File: src/rtl/mbc3_cart_mapper_pkg.sv
// MBC3 cartridge mapper shared definitions.
// Region decode, RTC register codes, field limits and the RTC bundle.
package mbc3_cart_mapper_pkg;

    // CPU address [15:13] regions that the mapper decodes
    localparam logic [2:0] RGN_RAMEN = 3'd0;
    localparam logic [2:0] RGN_BANK  = 3'd1;
    localparam logic [2:0] RGN_SEL   = 3'd2;
    localparam logic [2:0] RGN_LATCH = 3'd3;
    localparam logic [2:0] RGN_RAM   = 3'd5;

    // RTC register select codes
    localparam logic [3:0] RTC_SEC    = 4'h8;
    localparam logic [3:0] RTC_MIN    = 4'h9;
    localparam logic [3:0] RTC_HR     = 4'hA;
    localparam logic [3:0] RTC_DAY_LO = 4'hB;
    localparam logic [3:0] RTC_DAY_HI = 4'hC;

    // Last in-range value of each counter field
    localparam logic [5:0] SEC_MAX = 6'd59;
    localparam logic [5:0] MIN_MAX = 6'd59;
    localparam logic [4:0] HR_MAX  = 5'd23;
    localparam logic [8:0] DAY_MAX = 9'd511;

    typedef enum logic [1:0] {
        SRC_FF,
        SRC_ROM,
        SRC_RAM,
        SRC_RTC
    } src_t;

    typedef enum logic {
        LATCH_IDLE,
        LATCH_ARMED
    } latch_t;

    typedef struct packed {
        logic       carry;
        logic       halt;
        logic [8:0] day;
        logic [4:0] hr;
        logic [5:0] min;
        logic [5:0] sec;
    } rtc_t;

    // CPU-visible byte of an RTC register; non-RTC selects read FF
    function automatic logic [7:0] rtc_byte(rtc_t r, logic [3:0] sel);
        logic [7:0] b;
        unique case (sel)
            RTC_SEC:    b = {2'b00, r.sec};
            RTC_MIN:    b = {2'b00, r.min};
            RTC_HR:     b = {3'b000, r.hr};
            RTC_DAY_LO: b = r.day[7:0];
            RTC_DAY_HI: b = {r.carry, r.halt, 5'b0, r.day[8]};
            default:    b = 8'hFF;
        endcase
        return b;
    endfunction

endpackage

File: src/rtl/mbc3_cart_mapper_rtc.sv
// MBC3 real-time clock: prescaler, live and latched counters.
// Written fields override the tick result; the carry chain still advances.
module mbc3_cart_mapper_rtc
    import mbc3_cart_mapper_pkg::*;
#(
    parameter int TICKS_PER_SEC = 4194304
) (
    input  logic       core_clk,
    input  logic       reset,
    input  logic       wr_en,
    input  logic [3:0] wr_sel,
    input  logic [7:0] wr_data,
    input  logic       latch,
    output rtc_t       latched
);

    localparam int PW = (TICKS_PER_SEC > 1) ? $clog2(TICKS_PER_SEC) : 1;
    localparam logic [PW-1:0] PRE_LAST = PW'(TICKS_PER_SEC - 1);

    logic [PW-1:0] presc;
    rtc_t          live;
    rtc_t          live_nxt;
    logic          tick;
    logic          c_min;
    logic          c_hr;
    logic          c_day;

    assign tick = !live.halt && (presc == PRE_LAST);

    // Next live value: ripple the tick through the fields, then apply writes
    always_comb begin
        live_nxt = live;
        c_min    = 1'b0;
        c_hr     = 1'b0;
        c_day    = 1'b0;
        if (tick) begin
            c_min        = (live.sec == SEC_MAX);
            live_nxt.sec = c_min ? 6'd0 : live.sec + 6'd1;
            if (c_min) begin
                c_hr         = (live.min == MIN_MAX);
                live_nxt.min = c_hr ? 6'd0 : live.min + 6'd1;
            end
            if (c_hr) begin
                c_day       = (live.hr == HR_MAX);
                live_nxt.hr = c_day ? 5'd0 : live.hr + 5'd1;
            end
            if (c_day) begin
                live_nxt.day = live.day + 9'd1;
                if (live.day == DAY_MAX) begin
                    live_nxt.carry = 1'b1;
                end
            end
        end
        if (wr_en) begin
            unique case (wr_sel)
                RTC_SEC:    live_nxt.sec      = wr_data[5:0];
                RTC_MIN:    live_nxt.min      = wr_data[5:0];
                RTC_HR:     live_nxt.hr       = wr_data[4:0];
                RTC_DAY_LO: live_nxt.day[7:0] = wr_data;
                RTC_DAY_HI: begin
                    live_nxt.day[8] = wr_data[0];
                    live_nxt.halt   = wr_data[6];
                    live_nxt.carry  = wr_data[7];
                end
                default: ;
            endcase
        end
    end

    // Prescaler, live counters and latch copy
    always_ff @(posedge core_clk) begin
        if (reset) begin
            presc   <= '0;
            live    <= '0;
            latched <= '0;
        end else begin
            if (wr_en && wr_sel == RTC_SEC) begin
                presc <= '0;
            end else if (tick) begin
                presc <= '0;
            end else if (!live.halt) begin
                presc <= presc + 1'b1;
            end
            live <= live_nxt;
            if (latch) begin
                latched <= live;
            end
        end
    end

endmodule

File: src/rtl/mbc3_cart_mapper.sv
// MBC3 mapper: register decode, ROM/RAM banking, latch FSM, read mux.
// Read data is returned one cycle after cpu_rd, aligned with ROM/RAM.
module mbc3_cart_mapper
    import mbc3_cart_mapper_pkg::*;
#(
    parameter int ROM_AW        = 21,
    parameter int RAM_AW        = 15,
    parameter int TICKS_PER_SEC = 4194304
) (
    input  logic              core_clk,
    input  logic              reset,
    input  logic [15:0]       cpu_addr,
    input  logic [7:0]        cpu_wdata,
    input  logic              cpu_wr,
    input  logic              cpu_rd,
    output logic [ROM_AW-1:0] rom_addr,
    input  logic [7:0]        rom_rdata,
    output logic [RAM_AW-1:0] ram_addr,
    output logic [7:0]        ram_wdata,
    output logic              ram_we,
    input  logic [7:0]        ram_rdata,
    output logic [7:0]        cart_rdata
);

    logic        ram_en;
    logic [6:0]  rom_bank;
    logic [3:0]  ram_sel;
    latch_t      lstate;
    latch_t      lstate_nxt;
    logic        latch_stb;
    logic [2:0]  region;
    logic        in_ram;
    logic        sel_ram;
    logic        sel_rtc;
    logic        rtc_we;
    logic [20:0] rom_full;
    logic [14:0] ram_full;
    src_t        src;
    src_t        src_q;
    logic [7:0]  rtc_q;
    rtc_t        rtc_lat;

    assign region  = cpu_addr[15:13];
    assign in_ram  = (region == RGN_RAM);
    assign sel_ram = (ram_sel[3:2] == 2'b00);
    assign sel_rtc = (ram_sel >= RTC_SEC) && (ram_sel <= RTC_DAY_HI);

    assign rom_full = cpu_addr[14] ? {rom_bank, cpu_addr[13:0]}
                                   : {7'd0, cpu_addr[13:0]};
    assign ram_full = {ram_sel[1:0], cpu_addr[12:0]};
    assign rom_addr = ROM_AW'(rom_full);
    assign ram_addr = RAM_AW'(ram_full);

    assign ram_wdata = cpu_wdata;
    assign ram_we    = cpu_wr && in_ram && ram_en && sel_ram;
    assign rtc_we    = cpu_wr && in_ram && ram_en && sel_rtc;

    // Mapper control registers written through the ROM window
    always_ff @(posedge core_clk) begin
        if (reset) begin
            ram_en   <= 1'b0;
            rom_bank <= 7'd1;
            ram_sel  <= 4'd0;
        end else if (cpu_wr) begin
            unique case (region)
                RGN_RAMEN: ram_en <= (cpu_wdata[3:0] == 4'hA);
                RGN_BANK: rom_bank <= (cpu_wdata[6:0] == 7'd0)
                                      ? 7'd1 : cpu_wdata[6:0];
                RGN_SEL: ram_sel <= cpu_wdata[3:0];
                default: ;
            endcase
        end
    end

    // Latch FSM state register
    always_ff @(posedge core_clk) begin
        if (reset) begin
            lstate <= LATCH_IDLE;
        end else begin
            lstate <= lstate_nxt;
        end
    end

    // Latch FSM: a 00 then 01 write pair copies the live clock
    always_comb begin
        lstate_nxt = lstate;
        latch_stb  = 1'b0;
        if (cpu_wr && region == RGN_LATCH) begin
            unique case (lstate)
                LATCH_IDLE: begin
                    if (cpu_wdata == 8'h00) begin
                        lstate_nxt = LATCH_ARMED;
                    end
                end
                LATCH_ARMED: begin
                    lstate_nxt = LATCH_IDLE;
                    latch_stb  = (cpu_wdata == 8'h01);
                end
            endcase
        end
    end

    mbc3_cart_mapper_rtc #(
        .TICKS_PER_SEC(TICKS_PER_SEC)
    ) u_rtc (
        .core_clk(core_clk),
        .reset   (reset),
        .wr_en   (rtc_we),
        .wr_sel  (ram_sel),
        .wr_data (cpu_wdata),
        .latch   (latch_stb),
        .latched (rtc_lat)
    );

    // Read source for the current request
    always_comb begin
        src = SRC_FF;
        if (!cpu_addr[15]) begin
            src = SRC_ROM;
        end else if (in_ram && ram_en) begin
            if (sel_ram) begin
                src = SRC_RAM;
            end else if (sel_rtc) begin
                src = SRC_RTC;
            end
        end
    end

    // Register the source and the RTC byte as seen before any same-cycle write
    always_ff @(posedge core_clk) begin
        if (reset) begin
            src_q <= SRC_FF;
            rtc_q <= 8'hFF;
        end else begin
            src_q <= cpu_rd ? src : SRC_FF;
            rtc_q <= rtc_byte(rtc_lat, ram_sel);
        end
    end

    // Return mux, one cycle after the request
    always_comb begin
        unique case (src_q)
            SRC_ROM: cart_rdata = rom_rdata;
            SRC_RAM: cart_rdata = ram_rdata;
            SRC_RTC: cart_rdata = rtc_q;
            default: cart_rdata = 8'hFF;
        endcase
    end

endmodule

File: config.mk
export PLATFORM = asap7
export DESIGN_NAME = mbc3_cart_mapper
export DESIGN_NICKNAME = d
export VERILOG_FILES = /design/src/rtl/mbc3_cart_mapper_pkg.sv /design/src/rtl/mbc3_cart_mapper_rtc.sv /design/src/rtl/mbc3_cart_mapper.sv
export SDC_FILE = /design/constraint.sdc
export NUM_CORES = 1
export LEC_CHECK = 0
export BUFFER_PORTS_ARGS = -buffer_cell BUFx2_ASAP7_75t_R
export CAP_MARGIN = 5
export CORE_AREA = 1 1 13.8 15.2
export CORNER = BC
export CTS_BUF_LIST = BUFx8_ASAP7_75t_R
export DETAILED_ROUTE_END_ITERATION = 10
export DIE_AREA = 0 0 14.8 16.2
export PLACE_DENSITY_LB_ADDON = 0.08
export SYNTH_ARGS = -nofsm -noshare
export SYNTH_HDL_FRONTEND = slang
export SYNTH_SLANG_ARGS = --single-unit
File: constraint.sdc
# times in ps, capacitances in fF
create_clock -name core_clk -period 740 [get_ports core_clk]
set_input_delay 74 -clock core_clk [delete_from_list [all_inputs] [get_ports core_clk]]
set_output_delay 74 -clock core_clk [all_outputs]
set_load 10 [all_outputs]
# After elaboration in Yosys (flattened, before gate mapping)
# Index checks and enable logic that the tools add are counted.
# totals
ff_bits	101
latch_bits	0
mem_bits_rw	0
romBits	0
in_bits	44
out_inout_bits	53
wordCells	103
n_memories	0
# op_classes
addsub	5
mul	0
div_mod_pow	0
magnitude_cmp	2
n_eq_ne	19
n_shift	0
n_mux	32
bitwise	4
reduce_logical	21
# op_table
cell	n
one-hot mux 8 bit (5 select lines)	1
2-to-1 mux 6 bit	5
2-to-1 mux 28 bit	1
2-to-1 mux 26 bit	1
equality test 4 bit, second input constant	6
one-hot mux 8 bit (3 select lines)	1
adder 22 x 1 -> 22 bit, second input constant	1
equality test 22 bit, second input constant	1
2-to-1 mux 21 bit	1
2-to-1 mux 5 bit	3
adder 6 x 1 -> 6 bit, second input constant	2
equality test 6 bit, second input constant	2
2-to-1 mux 1 bit	12
adder 9 x 1 -> 9 bit, second input constant	1
equality test 9 bit, second input constant	1
logical AND 1 bit	9
2-to-1 mux 9 bit	1
equality test 8 x 1 -> 1 bit, second input constant	1
logical NOT 8 bit	1
2-to-1 mux 8 bit	1
AND reduction 2 bit	4
logical NOT 7 bit	1
2-to-1 mux 7 bit	1
equality test 3 x 2 -> 1 bit, second input constant	2
18 further kinds	23

# Depth between registers and ports, before layout
# Gate-level depths: netlist (run 1).
# depth
word_depth	9
depth_mapped	8
mapped_depth_nobuf	6

# Hierarchy
# Synthesis (run 1) repeated with hierarchy kept, for this count alone.
# hier_totals
hier_cells	626
hier_area_um2	78.105
# by_module_without_submodules
mod	instances	cells_per_inst	area_each_um2	seq_area_each_um2
mbc3_cart_mapper_rtc	1	433	55.768	22.745
mbc3_cart_mapper	1	193	22.337	6.707

# Worst setup path after synthesis (run 1)
# Ideal clock, no wire load.
# synth_timing
path_kind	input-to-reg
startpoint	in cpu_wdata[6]
endpoint	reg u_rtc.latched[0] (netlist name)
setup_ps	10.1
arrival_time_ps	243.7
t_required_ps	729.9
path_slack_ps	486.2
stages	8
n_path_buf	2
path_cell_list	OR4x1 > NOR3x1 > AND3x1 > AND3x1 > BUFx2 > BUFx2 > NAND2x1 > OA211x2
# synth_between
elab_chain_len	3
# synth_lines
element	line_no	text
from (decl)	mbc3_cart_mapper.sv:13	input logic [7:0] cpu_wdata,
equality test 8 x 1 -> 1 bit	mbc3_cart_mapper.sv:97	latch_stb = (cpu_wdata == 8'h01);
2-to-1 mux 1 bit	mbc3_cart_mapper.sv:89	unique case (lstate)
2-to-1 mux 1 bit	mbc3_cart_mapper.sv:88	if (cpu_wr && region == RGN_LATCH) begin
to (signal assigned)	mbc3_cart_mapper_rtc.sv:86	latched <= live;
to (decl)	mbc3_cart_mapper_rtc.sv:14	output rtc_t latched
# No other way between the ends.
# A chain may end at the register's enable or synchronous reset.

# Final worst setup path (run 1)
# layout_timing
startpoint	reg u_rtc.presc[8]
endpoint	reg u_rtc.live[27] (netlist name)
# layout_between
elab_chain_len	5
# layout_lines
element	line_no	text
from (decl)	mbc3_cart_mapper_rtc.sv:20	logic [PW-1:0] presc;
from (signal assigned)	mbc3_cart_mapper_rtc.sv:82	presc <= presc + 1'b1;
equality test 22 bit *	mbc3_cart_mapper_rtc.sv:28	assign tick = !live.halt && (presc == PRE_LAST);
logical AND 1 bit *	mbc3_cart_mapper_rtc.sv:28	
2-to-1 mux 1 bit *	mbc3_cart_mapper_rtc.sv:36	if (tick) begin
2-to-1 mux 3 bit	mbc3_cart_mapper_rtc.sv:55	unique case (wr_sel)
2-to-1 mux 28 bit *	mbc3_cart_mapper_rtc.sv:54	if (wr_en) begin
to (signal assigned)	mbc3_cart_mapper_rtc.sv:84	live <= live_nxt;
to (decl)	mbc3_cart_mapper_rtc.sv:21	rtc_t live;
# Every way passes the cells marked *; elsewhere a longest branch is shown, timed or not.

==> results of run 1 <==
-- final cells by class --
type | count | area [um2] | area share [%]
clock buffer | 10 | 1.75 | 2.11
clock inverter | 6 | 0.365 | 0.439
inverter | 60 | 2.62 | 3.16
multi-input combinational | 408 | 41.4 | 49.9
sequential | 101 | 29.5 | 35.5
tap | 104 | 3.03 | 3.66
timing repair buffer | 59 | 4.33 | 5.22
-- power by group --
group / internal (W) / switching [W] / leakage [nW] / total (W)
clock network: 0.0000643 / 0.0000728 / 1.73 / 0.000137
logic: 0.0000101 / 0.0000187 / 35.4 / 0.0000288
registers: 0.000208 / 0.00000263 / 16.3 / 0.000210
-- path summary, 6_finish.rpt --
path / startpoint / to / cells past startpoint
min: cpu_rd / src_q[0]$_SDFF_PP0_ / 2
min reg2reg: u_rtc.latched[7]$_SDFFE_PP0P_ / rtc_q[1]$_SDFF_PP1_ / 2
max reg2reg: u_rtc.presc[8]$_SDFFE_PP0N_ / u_rtc.live[27]$_SDFF_PP0_ / 6
max: u_rtc.presc[8]$_SDFFE_PP0N_ / u_rtc.live[27]$_SDFF_PP0_ / 6
-- layout by cell type (no fill, tap or decap), types with 3 or more instances in the layout --
cell type,instances
NAND2x1,70
OA22x2,8
AO21x1,20
DFFHQNx1,101
AND4x1,11
OR3x1,37
OR2x2,16
AO221x1,4
NOR2x1,30
OA21x2,19
OR5x1,9
OAI21x1,20
BUFx2,57
AND3x1,26
INVx1,62
OA211x2,51
INVx3,3
BUFx8,10
AO32x1,10
XNOR2x2,3
XOR2x2,12
OR4x1,21
AND2x2,31
-- cell families (layout without fill, tap and decap cells) --
kind of cell	after synthesis	in the layout	share of synthesized area [%]
AOI/OAI and AO/OA	138	138	19.9
xor gates and xnor gates	15	15	3.04
buffers and inverters	135	135	10.3
DFF	101	101	37.3
and+or+nand+nor	255	255	29.5
-- Yosys cell counts --
master    instances
AO32x1           10
INVx1            60
DFFHQNx1        101
OR5x1             9
OR3x1            37
AND4x1           11
OA22x2            8
AND5x1            1
OR2x2            16
NAND2x1          70
XNOR2x2           3
OAI22x1           1
OR4x1            21
AO221x1           4
OA211x2          51
BUFx6f            1
XOR2x2           12
AOI211x1          1
AND3x1           26
NAND3x1           2
AO21x1           20
AND2x2           31
OA21x2           19
AOI21x1           2
BUFx2            74
AO22x1            2
NOR2x1           30
OAI21x1          20
NOR3x1            1
-- flip-flops by register name, summed over array words and instances (netlist names) --
register / count
u_rtc.presc: 22
src_q: 2
rtc_q: 8
rom_bank: 7
lstate: 1
ram_sel: 4
u_rtc.latched: 28
u_rtc.live: 28
ram_en: 1
-- worst max-delay path, cell delays in order (launching register included) --
cell and delay (ps):
DFFHQNx1 48, OR4x1 35, OR4x1 61, OR5x1 75, OR3x1 33, NAND3x1 14
OA211x2 21
-- stage by stage --
step,cell area [um2],utilization (%),worst slack (ps),std cells,total power [W]
finish,82.9,46.4,435,748,0.000376
global route,82.9,46.4,425,748,0.000385
floorplan,79.0,-,486,644,0.000252
CTS,82.9,46.4,439,748,0.000378
global placement,80.8,45.2,438,732,0.000246
detailed placement,80.8,45.2,434,732,0.000247
-- per-layer routing --
| metal | global-route usage, % | share of wire (%) |
|---|---|---|
| M3 | 16.5 | 48 |
| M7 | 0 | 0 |
| M2 | 19.9 | 43 |
| M5 | 2.46 | 3.0 |
| M4 | 1.50 | 5.6 |
| M6 | 0.163 | 0.12 |
==> out/qor.json, run 1 <==
{
  "wirelength_um": 1600,
  "m4RoutedLength_um": 90,
  "numPortBuffers": 57,
  "worstHoldPathType": "in -> reg",
  "syn_area_um2": 79.0,
  "timing_worst_slew_pin_value_ps": 123,
  "wl_per_cell_um": 2.14,
  "ff2ff_setup_slack_ps": 435,
  "m3_length_um": 775,
  "arrival_ps": 339,
  "ir_drop_v": 0.00145,
  "synth_top_cells_by_area": "DFFHQNx1 (37%), NAND2x1 (7.8%), OA211x2 (7.5%)",
  "grt_setup_unrepaired": "false",
  "yosys.cell_types.count": 29,
  "route.antenna.remaining_nets": 0,
  "globalRouteOverflowTotal": 0,
  "p_leak_nw": 53.4,
  "crit_type": "reg -> reg",
  "startpoint_type": "flop",
  "number_of_global_route_vias_before_repair": 4977,
  "num_vias": 5428,
  "synthesis.area_per_instance_um2": 0.123,
  "grt_usage_pct": 8.33,
  "total_negative_setup_slacks_ps": 0,
  "sequential_to_total_area_share_from_yosys_stat_pct": 37.3,
  "finalSetupViolCount": 0,
  "hold_violations": 0,
  "cts_htree_levels": 3,
  "fp.dieH_um": 16.2,
  "slew_headroom_pct": 61.5,
  "placement_rows": 52,
  "cts.sink_count": 101,
  "cts_tree": "done",
  "critical_path_required_ps": 775,
  "die_area_um2": 240,
  "synth_fp_nets": 688,
  "nNetsFinal": 683,
  "critPathCaptureType": "flop",
  "detail_route.wirelength.m2_um": 686,
  "grt_start_max_net_pins": 66,
  "cts_root_buf": "BUFx8",
  "wire_length_of_the_first_global_routing_pass_um": 2530,
  "final.hold.worst_slack_ps": 41.7,
  "drt-vias-per-instance": 7.26,
  "fmax_mhz": 3280,
  "worstSkewPairLatency_ps": 42,
  "cts.path.max_buffers": 2,
  "drive_gt1_share_pct": 33.1,
  "finalClockSkew_ps": 2.66,
  "antenna_cells_inserted": 0,
  "synthesis.instances": 644,
  "sum_of_net_half_perimeters_after_detailed_placement_um": 1160,
  "p_per_area_nw_per_um2": 4540,
  "outcome": "finished clean",
  "timing.final.crit_share_pct": 41.2,
  "cts-hold-fix-buffers": 0,
  "tritoncts.num_buffers": 9,
  "num-fill-cells": 929,
  "timing.final.max_slew_violations": 0,
  "area_growth_syn_to_layout_pct": 4.98,
  "crit_path_max_fanout": 17,
  "fin_crit_ps": 305,
  "post-route-drc-count": 0,
  "detail_route.iter0.violations": 113,
  "cap_viol_max_count": 0,
  "start_util_pct": 44.2,
  "io_pins": 97,
  "synth_largest_area_cell": "DFFHQNx1",
  "clock_edge_transition_at_the_registers_on_the_reported_setup_and_hold_paths_ps": 15,
  "area_share_of_the_leading_cell_type_in_the_synthesized_netlist_pct": 37.3,
  "die_boundary_width_um": 14.8,
  "synth_register_bits": 101,
  "detailedRoute.firstPassIterationCount": 3,
  "gp_routability_congestion": 0.535,
  "post_cts.repair.setup_buffers": 0,
  "cts_resized": 0,
  "synth-warning-count": 1,
  "fp.coreArea_um2": 179
}
(Power assumes the default switching activity.)
==> run 2: changes to the inputs <==
--- a/config.mk
+++ b/config.mk
@@ -5,13 +5,14 @@
 export SDC_FILE = /design/constraint.sdc
 export NUM_CORES = 1
 export LEC_CHECK = 0
+export ABC_AREA = 1
 export BUFFER_PORTS_ARGS = -buffer_cell BUFx2_ASAP7_75t_R
 export CAP_MARGIN = 5
-export CORE_AREA = 1 1 13.8 15.2
+export CORE_AREA = 1 1 14.9 16.4
 export CORNER = BC
 export CTS_BUF_LIST = BUFx8_ASAP7_75t_R
 export DETAILED_ROUTE_END_ITERATION = 10
-export DIE_AREA = 0 0 14.8 16.2
+export DIE_AREA = 0 0 15.9 17.4
 export PLACE_DENSITY_LB_ADDON = 0.08
 export SYNTH_ARGS = -nofsm -noshare
 export SYNTH_HDL_FRONTEND = slang
==> constraint.sdc (replaced) <==
# times in ps, capacitances in fF
create_clock -name core_clk -period 280 [get_ports core_clk]
set_input_delay 28 -clock core_clk [delete_from_list [all_inputs] [get_ports core_clk]]
set_output_delay 28 -clock core_clk [all_outputs]
set_load 10 [all_outputs]
==> run 2 against run 1 <==
Global-route usage barely moved. Sequential share of layout area fell by 5.5 points. Sequential power grew to 2.6 times the previous value. Combinational power increased to 2.9 times the previous value. Count of clock-buffer cells in the layout down 1. Register-to-register slack got worse by 390 ps. Critical path depth is 2 higher. Setup slack got worse by 390 ps. Critical path type unchanged. Critical endpoint is now u_rtc.live[19]$_SDFF_PP0_. Largest cell class unchanged. Highest routed layer unchanged.
==> out/qor.json, run 2 <==
{
  "outcome": "finished clean",
  "cell_internal_pwr": {"value": 0.000734, "unit": "W", "change": "+160%"},
  "critical_path_required": {"value": 310, "unit": "ps", "change": "-465 ps"},
  "cts.sink_count": {"value": 101, "change": "unchanged"},
  "detail_route.iter0.violations": {"value": 99, "change": "-12%"},
  "grt_start_max_net_pins": {"value": 57, "change": "-14%"},
  "fp.coreArea": {"value": 209, "unit": "um2", "change": "+17%"},
  "finalSetupViolCount": {"value": 0, "change": "unchanged"},
  "synth_largest_area_cell": "DFFHQNx1",
  "synth.most_common_cell": "NOR2x1",
  "synth_top_cells_by_area": "DFFHQNx1 (32%), NOR2x1 (10%), AOI21x1 (6.1%)",
  "fraction_of_registers_with_async_set_or_reset_after_synthesis": {"value": 0, "unit": "%", "change": "unchanged"},
  "cts_resized": {"value": 0, "change": "unchanged"},
  "clock_power_share": {"value": 36.2, "unit": "%", "change": "-0.2 points"},
  "reg.largest.list": "u_rtc.latched (28), u_rtc.live (28), u_rtc.presc (22)",
  "wirelength": {"value": 1870, "unit": "um", "change": "+17%"},
  "wl_per_cell": {"value": 2.05, "unit": "um", "change": "-4.1%"},
  "timing.final.max_slew_violations": {"value": 0, "change": "unchanged"},
  "die_boundary_width": {"value": 15.9, "unit": "um", "change": "+7.4%"},
  "p_per_area": {"value": 10200, "unit": "nW/um2", "change": "+120%"},
  "clock_edge_transition_at_the_registers_on_the_reported_setup_and_hold_paths": {"value": 18, "unit": "ps", "change": "+2 ps"},
  "yosys.cell_types.count": {"value": 36, "change": "+24%"},
  "synthesis.area_per_instance": {"value": 0.118, "unit": "um2", "change": "-3.5%"},
  "hold_violations": {"value": 0, "change": "unchanged"},
  "num-fill-cells": {"value": 1126, "change": "+21%"},
  "tritoncts.num_buffers": {"value": 9, "change": "unchanged"},
  "p_leak": {"value": 60.9, "unit": "nW", "change": "+14%"},
  "synth_simple_gate_area_share": {"value": 32.7, "unit": "%", "change": "+3.3 points"},
  "switch_pwr": {"value": 0.000263, "unit": "W", "change": "+180%"},
  "critPathCaptureType": "flop",
  "sum_of_net_half_perimeters_after_detailed_placement": {"value": 1420, "unit": "um", "change": "+22%"},
  "io_pins": {"value": 97, "change": "unchanged"},
  "final_cell_area": {"value": 98.1, "unit": "um2", "change": "+18%"},
  "worstSkewPairLatency": {"value": 44, "unit": "ps", "change": "about the same"},
  "fin_crit": {"value": 233, "unit": "ps", "change": "-71.3 ps"},
  "cts_root_buf": "BUFx8",
  "timing.final.crit_share": {"value": 83.3, "unit": "%", "change": "+42 points"},
  "route.antenna.remaining_nets": {"value": 0, "change": "unchanged"},
  "ir_drop": {"value": 0.00348, "unit": "V", "change": "+140%"},
  "comb_power_share": {"value": 8.4, "unit": "%", "change": "+0.7 points"},
  "cap_viol_max_count": {"value": 0, "change": "unchanged"},
  "cts-hold-fix-buffers": {"value": 0, "change": "unchanged"},
  "placement_rows": {"value": 56, "change": "+7.7%"},
  "crit_type": "reg -> reg",
  "num_vias": {"value": 6115, "change": "+13%"},
  "placed_area": {"value": 96.1, "unit": "um2", "change": "+19%"},
  "synthesis.instances": {"value": 786, "change": "+22%"},
  "arrival": {"value": 263, "unit": "ps", "change": "-76 ps"},
  "hp-start": "cpu_wdata[5]",
  "fp.dieH": {"value": 17.4, "unit": "um", "change": "+7.4%"},
  "antenna_cells_inserted": {"value": 0, "change": "unchanged"},
  "numPortBuffers": {"value": 57, "change": "unchanged"},
  "sequential_cell_area": {"value": 29.5, "unit": "um2", "change": "unchanged"},
  "area_share_of_the_leading_cell_type_in_the_synthesized_netlist": {"value": 31.7, "unit": "%", "change": "-5.6 points"},
  "synth_fp_nets": {"value": 830, "change": "+21%"},
  "grt_setup_unrepaired": "false",
  "detailedRoute.firstPassIterationCount": {"value": 3, "change": "unchanged"},
  "die_area": {"value": 277, "unit": "um2", "change": "+15%"},
  "fin_worst_setup_slack": {"value": 46.6, "unit": "ps", "change": "-389 ps"},
  "drt-vias-per-instance": {"value": 6.71, "change": "-7.6%"},
  "slew_headroom": {"value": 71.9, "unit": "%", "change": "+10 points"},
  "cts_htree_levels": {"value": 3, "change": "unchanged"},
  "crit_path_start": "u_rtc.presc[0]$_SDFFE_PP0N_",
  "power.total": {"value": 0.000997, "unit": "W", "change": "+160%"},
  "ys.flop_type": "DFFHQNx1",
  "area_growth_syn_to_layout_pct": 5.45,
  "layout_common_cells": "NOR2x1 (110), INVx1 (107), DFFHQNx1 (101)",
  "globalRouteOverflowTotal": {"value": 0, "change": "unchanged"},
  "multi_input_area": {"value": 53.2, "unit": "um2", "change": "+28%"},
  "finalClockSkew": {"value": 4.07, "unit": "ps", "change": "+1.41 ps"},
  "synth_compound_area_share": {"value": 21.7, "unit": "%", "change": "+1.8 points"},
  "swShare": {"value": 26.4, "unit": "%", "change": "+1.4 points"},
  "synth_register_bits": {"value": 101, "change": "unchanged"},
  "cts.path.max_buffers": {"value": 2, "change": "unchanged"},
  "gp_routability_congestion": {"value": 0.546, "change": "+2.1%"},
  "sequential_to_total_area_share_from_yosys_stat": {"value": 31.7, "unit": "%", "change": "-5.6 points"},
  "post-route-drc-count": {"value": 0, "change": "unchanged"},
  "synth_adder_area_share": {"value": 0, "unit": "%", "change": "unchanged"},
  "pwr-share-seq": {"value": 55.5, "unit": "%", "change": "-0.4 points"},
  "fin_util": {"value": 46.9, "unit": "%", "change": "+0.58 points"},
  "wire_length_of_the_first_global_routing_pass": {"value": 2930, "unit": "um", "change": "+16%"},
  "drive_gt1_share": {"value": 29.0, "unit": "%", "change": "-4.1 points"},
  "timing_worst_slew_pin_value": {"value": 89.9, "unit": "ps", "change": "-33.4 ps"},
  "start_util": {"value": 44.5, "unit": "%", "change": "+0.35 points"},
  "yosys-top-cells-count": "NOR2x1 (110), INVx1 (107), DFFHQNx1 (101)",
  "post_cts.repair.setup_buffers": {"value": 0, "change": "unchanged"},
  "crit_path_max_fanout": {"value": 12, "change": "-5"},
  "total_negative_setup_slacks": {"value": 0, "unit": "ps", "change": "unchanged"},
  "synth-warning-count": {"value": 1, "change": "unchanged"},
  "worstHoldPathType": "in -> reg",
  "grt_usage": {"value": 8.32, "unit": "%", "change": "-0.014 points"},
  "syn_area": {"value": 93.0, "unit": "um2", "change": "+18%"},
  "area_share_of_xor_xnor_cells_in_the_synthesized_design": {"value": 2.76, "unit": "%", "change": "-0.29 points"},
  "nNetsFinal": {"value": 840, "change": "+23%"},
  "startpoint_type": "flop",
  "most_common_library_cell_in_the_layout_ignoring_fill_and_taps": "NOR2x1",
  "timing.rr.start": "u_rtc.presc[0]$_SDFFE_PP0N_",
  "synth_comb_area_leader": "simple AND/OR/NAND/NOR gates",
  "fmax": {"value": 4290, "unit": "MHz", "change": "+31%"},
  "number_of_global_route_vias_before_repair": {"value": 5871, "change": "+18%"},
  "placement.setup.worst_slack": {"value": 47.3, "unit": "ps", "change": "-387 ps"},
  "cts_tree": "done"
}
-- run 2: cell count changes after synthesis, moves of 11 or more --
| cell | previous run | this run |
|---|---|---|
| BUFx2 | 74 | 54 |
| OA21x2 | 19 | 50 |
| AOI21x1 | 2 | 49 |
| INVx1 | 60 | 107 |
| NAND3x1 | 2 | 16 |
| OA211x2 | 51 | 12 |
| NAND2x1 | 70 | 59 |
| NOR2x1 | 30 | 110 |
| OR3x1 | 37 | 4 |
-- run 2: area by class of cell --
type | instances | area share (%)
multi-input cells | 503 | 54.2
flip-flops and latches | 101 | 30.0
inverters | 116 | 5.34
repair buffers | 65 | 5.01
well taps | 112 | 3.33
clock buffers | 9 | 1.60
clock inverters | 6 | 0.490
-- run 2: power groups by stage --
stage	Sequential [W]	Clock [W]	Combinational, W
after floorplan	0.000571	0	0.0000968
final	0.000553	0.000361	0.0000836
after CTS	0.000553	0.000366	0.0000841
after global routing	0.000553	0.000381	0.0000866
after global placement	0.000572	0	0.0000836
after detailed placement	0.000572	0	0.0000839
-- run 2: worst paths after layout --
check	to	cells after the start	slack, ps
worst max-delay path	u_rtc.live[19]$_SDFF_PP0_	8	47
worst min-delay path	u_rtc.live[5]$_SDFF_PP0_	3	3
worst min register to register	u_rtc.presc[9]$_SDFFE_PP0N_	1	41
worst max register to register	u_rtc.live[19]$_SDFF_PP0_	8	47
-- run 2: worst max-delay path: stages (launching register included) --
cell	delay, ps
DFFHQNx1	46
NOR2x1	22
NAND2x2	17
NOR2x2	20
NAND2x2	19
NOR2x2	28
AOI21x1	41
NAND2x1	13
AOI21x1	10
-- run 2: through the flow --
stage	hold WS, ps	std cells
finish	2.91	912
global route	1.44	912
CTS	1.42	912
detailed placement	40.9	897
global placement	40.6	897
floorplan	32.1	786
-- run 2: kinds of logic (layout without fill, tap and decap cells) --
family / count (synthesis) / after routing
AO/OA/AOI/OAI: 178 / 178
AND/OR/NAND/NOR: 309 / 309
buffers and inverters: 182 / 196
flip-flops: 101 / 101
XOR/XNOR: 16 / 16
-- run 2: per-layer routing --
metal  GRT usage (%)  routed length (um)
M2              20.1                 812
M3              16.7                 906
M4              1.53                 109
M5              1.98                  39
M6             0.255                   5
M7                 0                   0
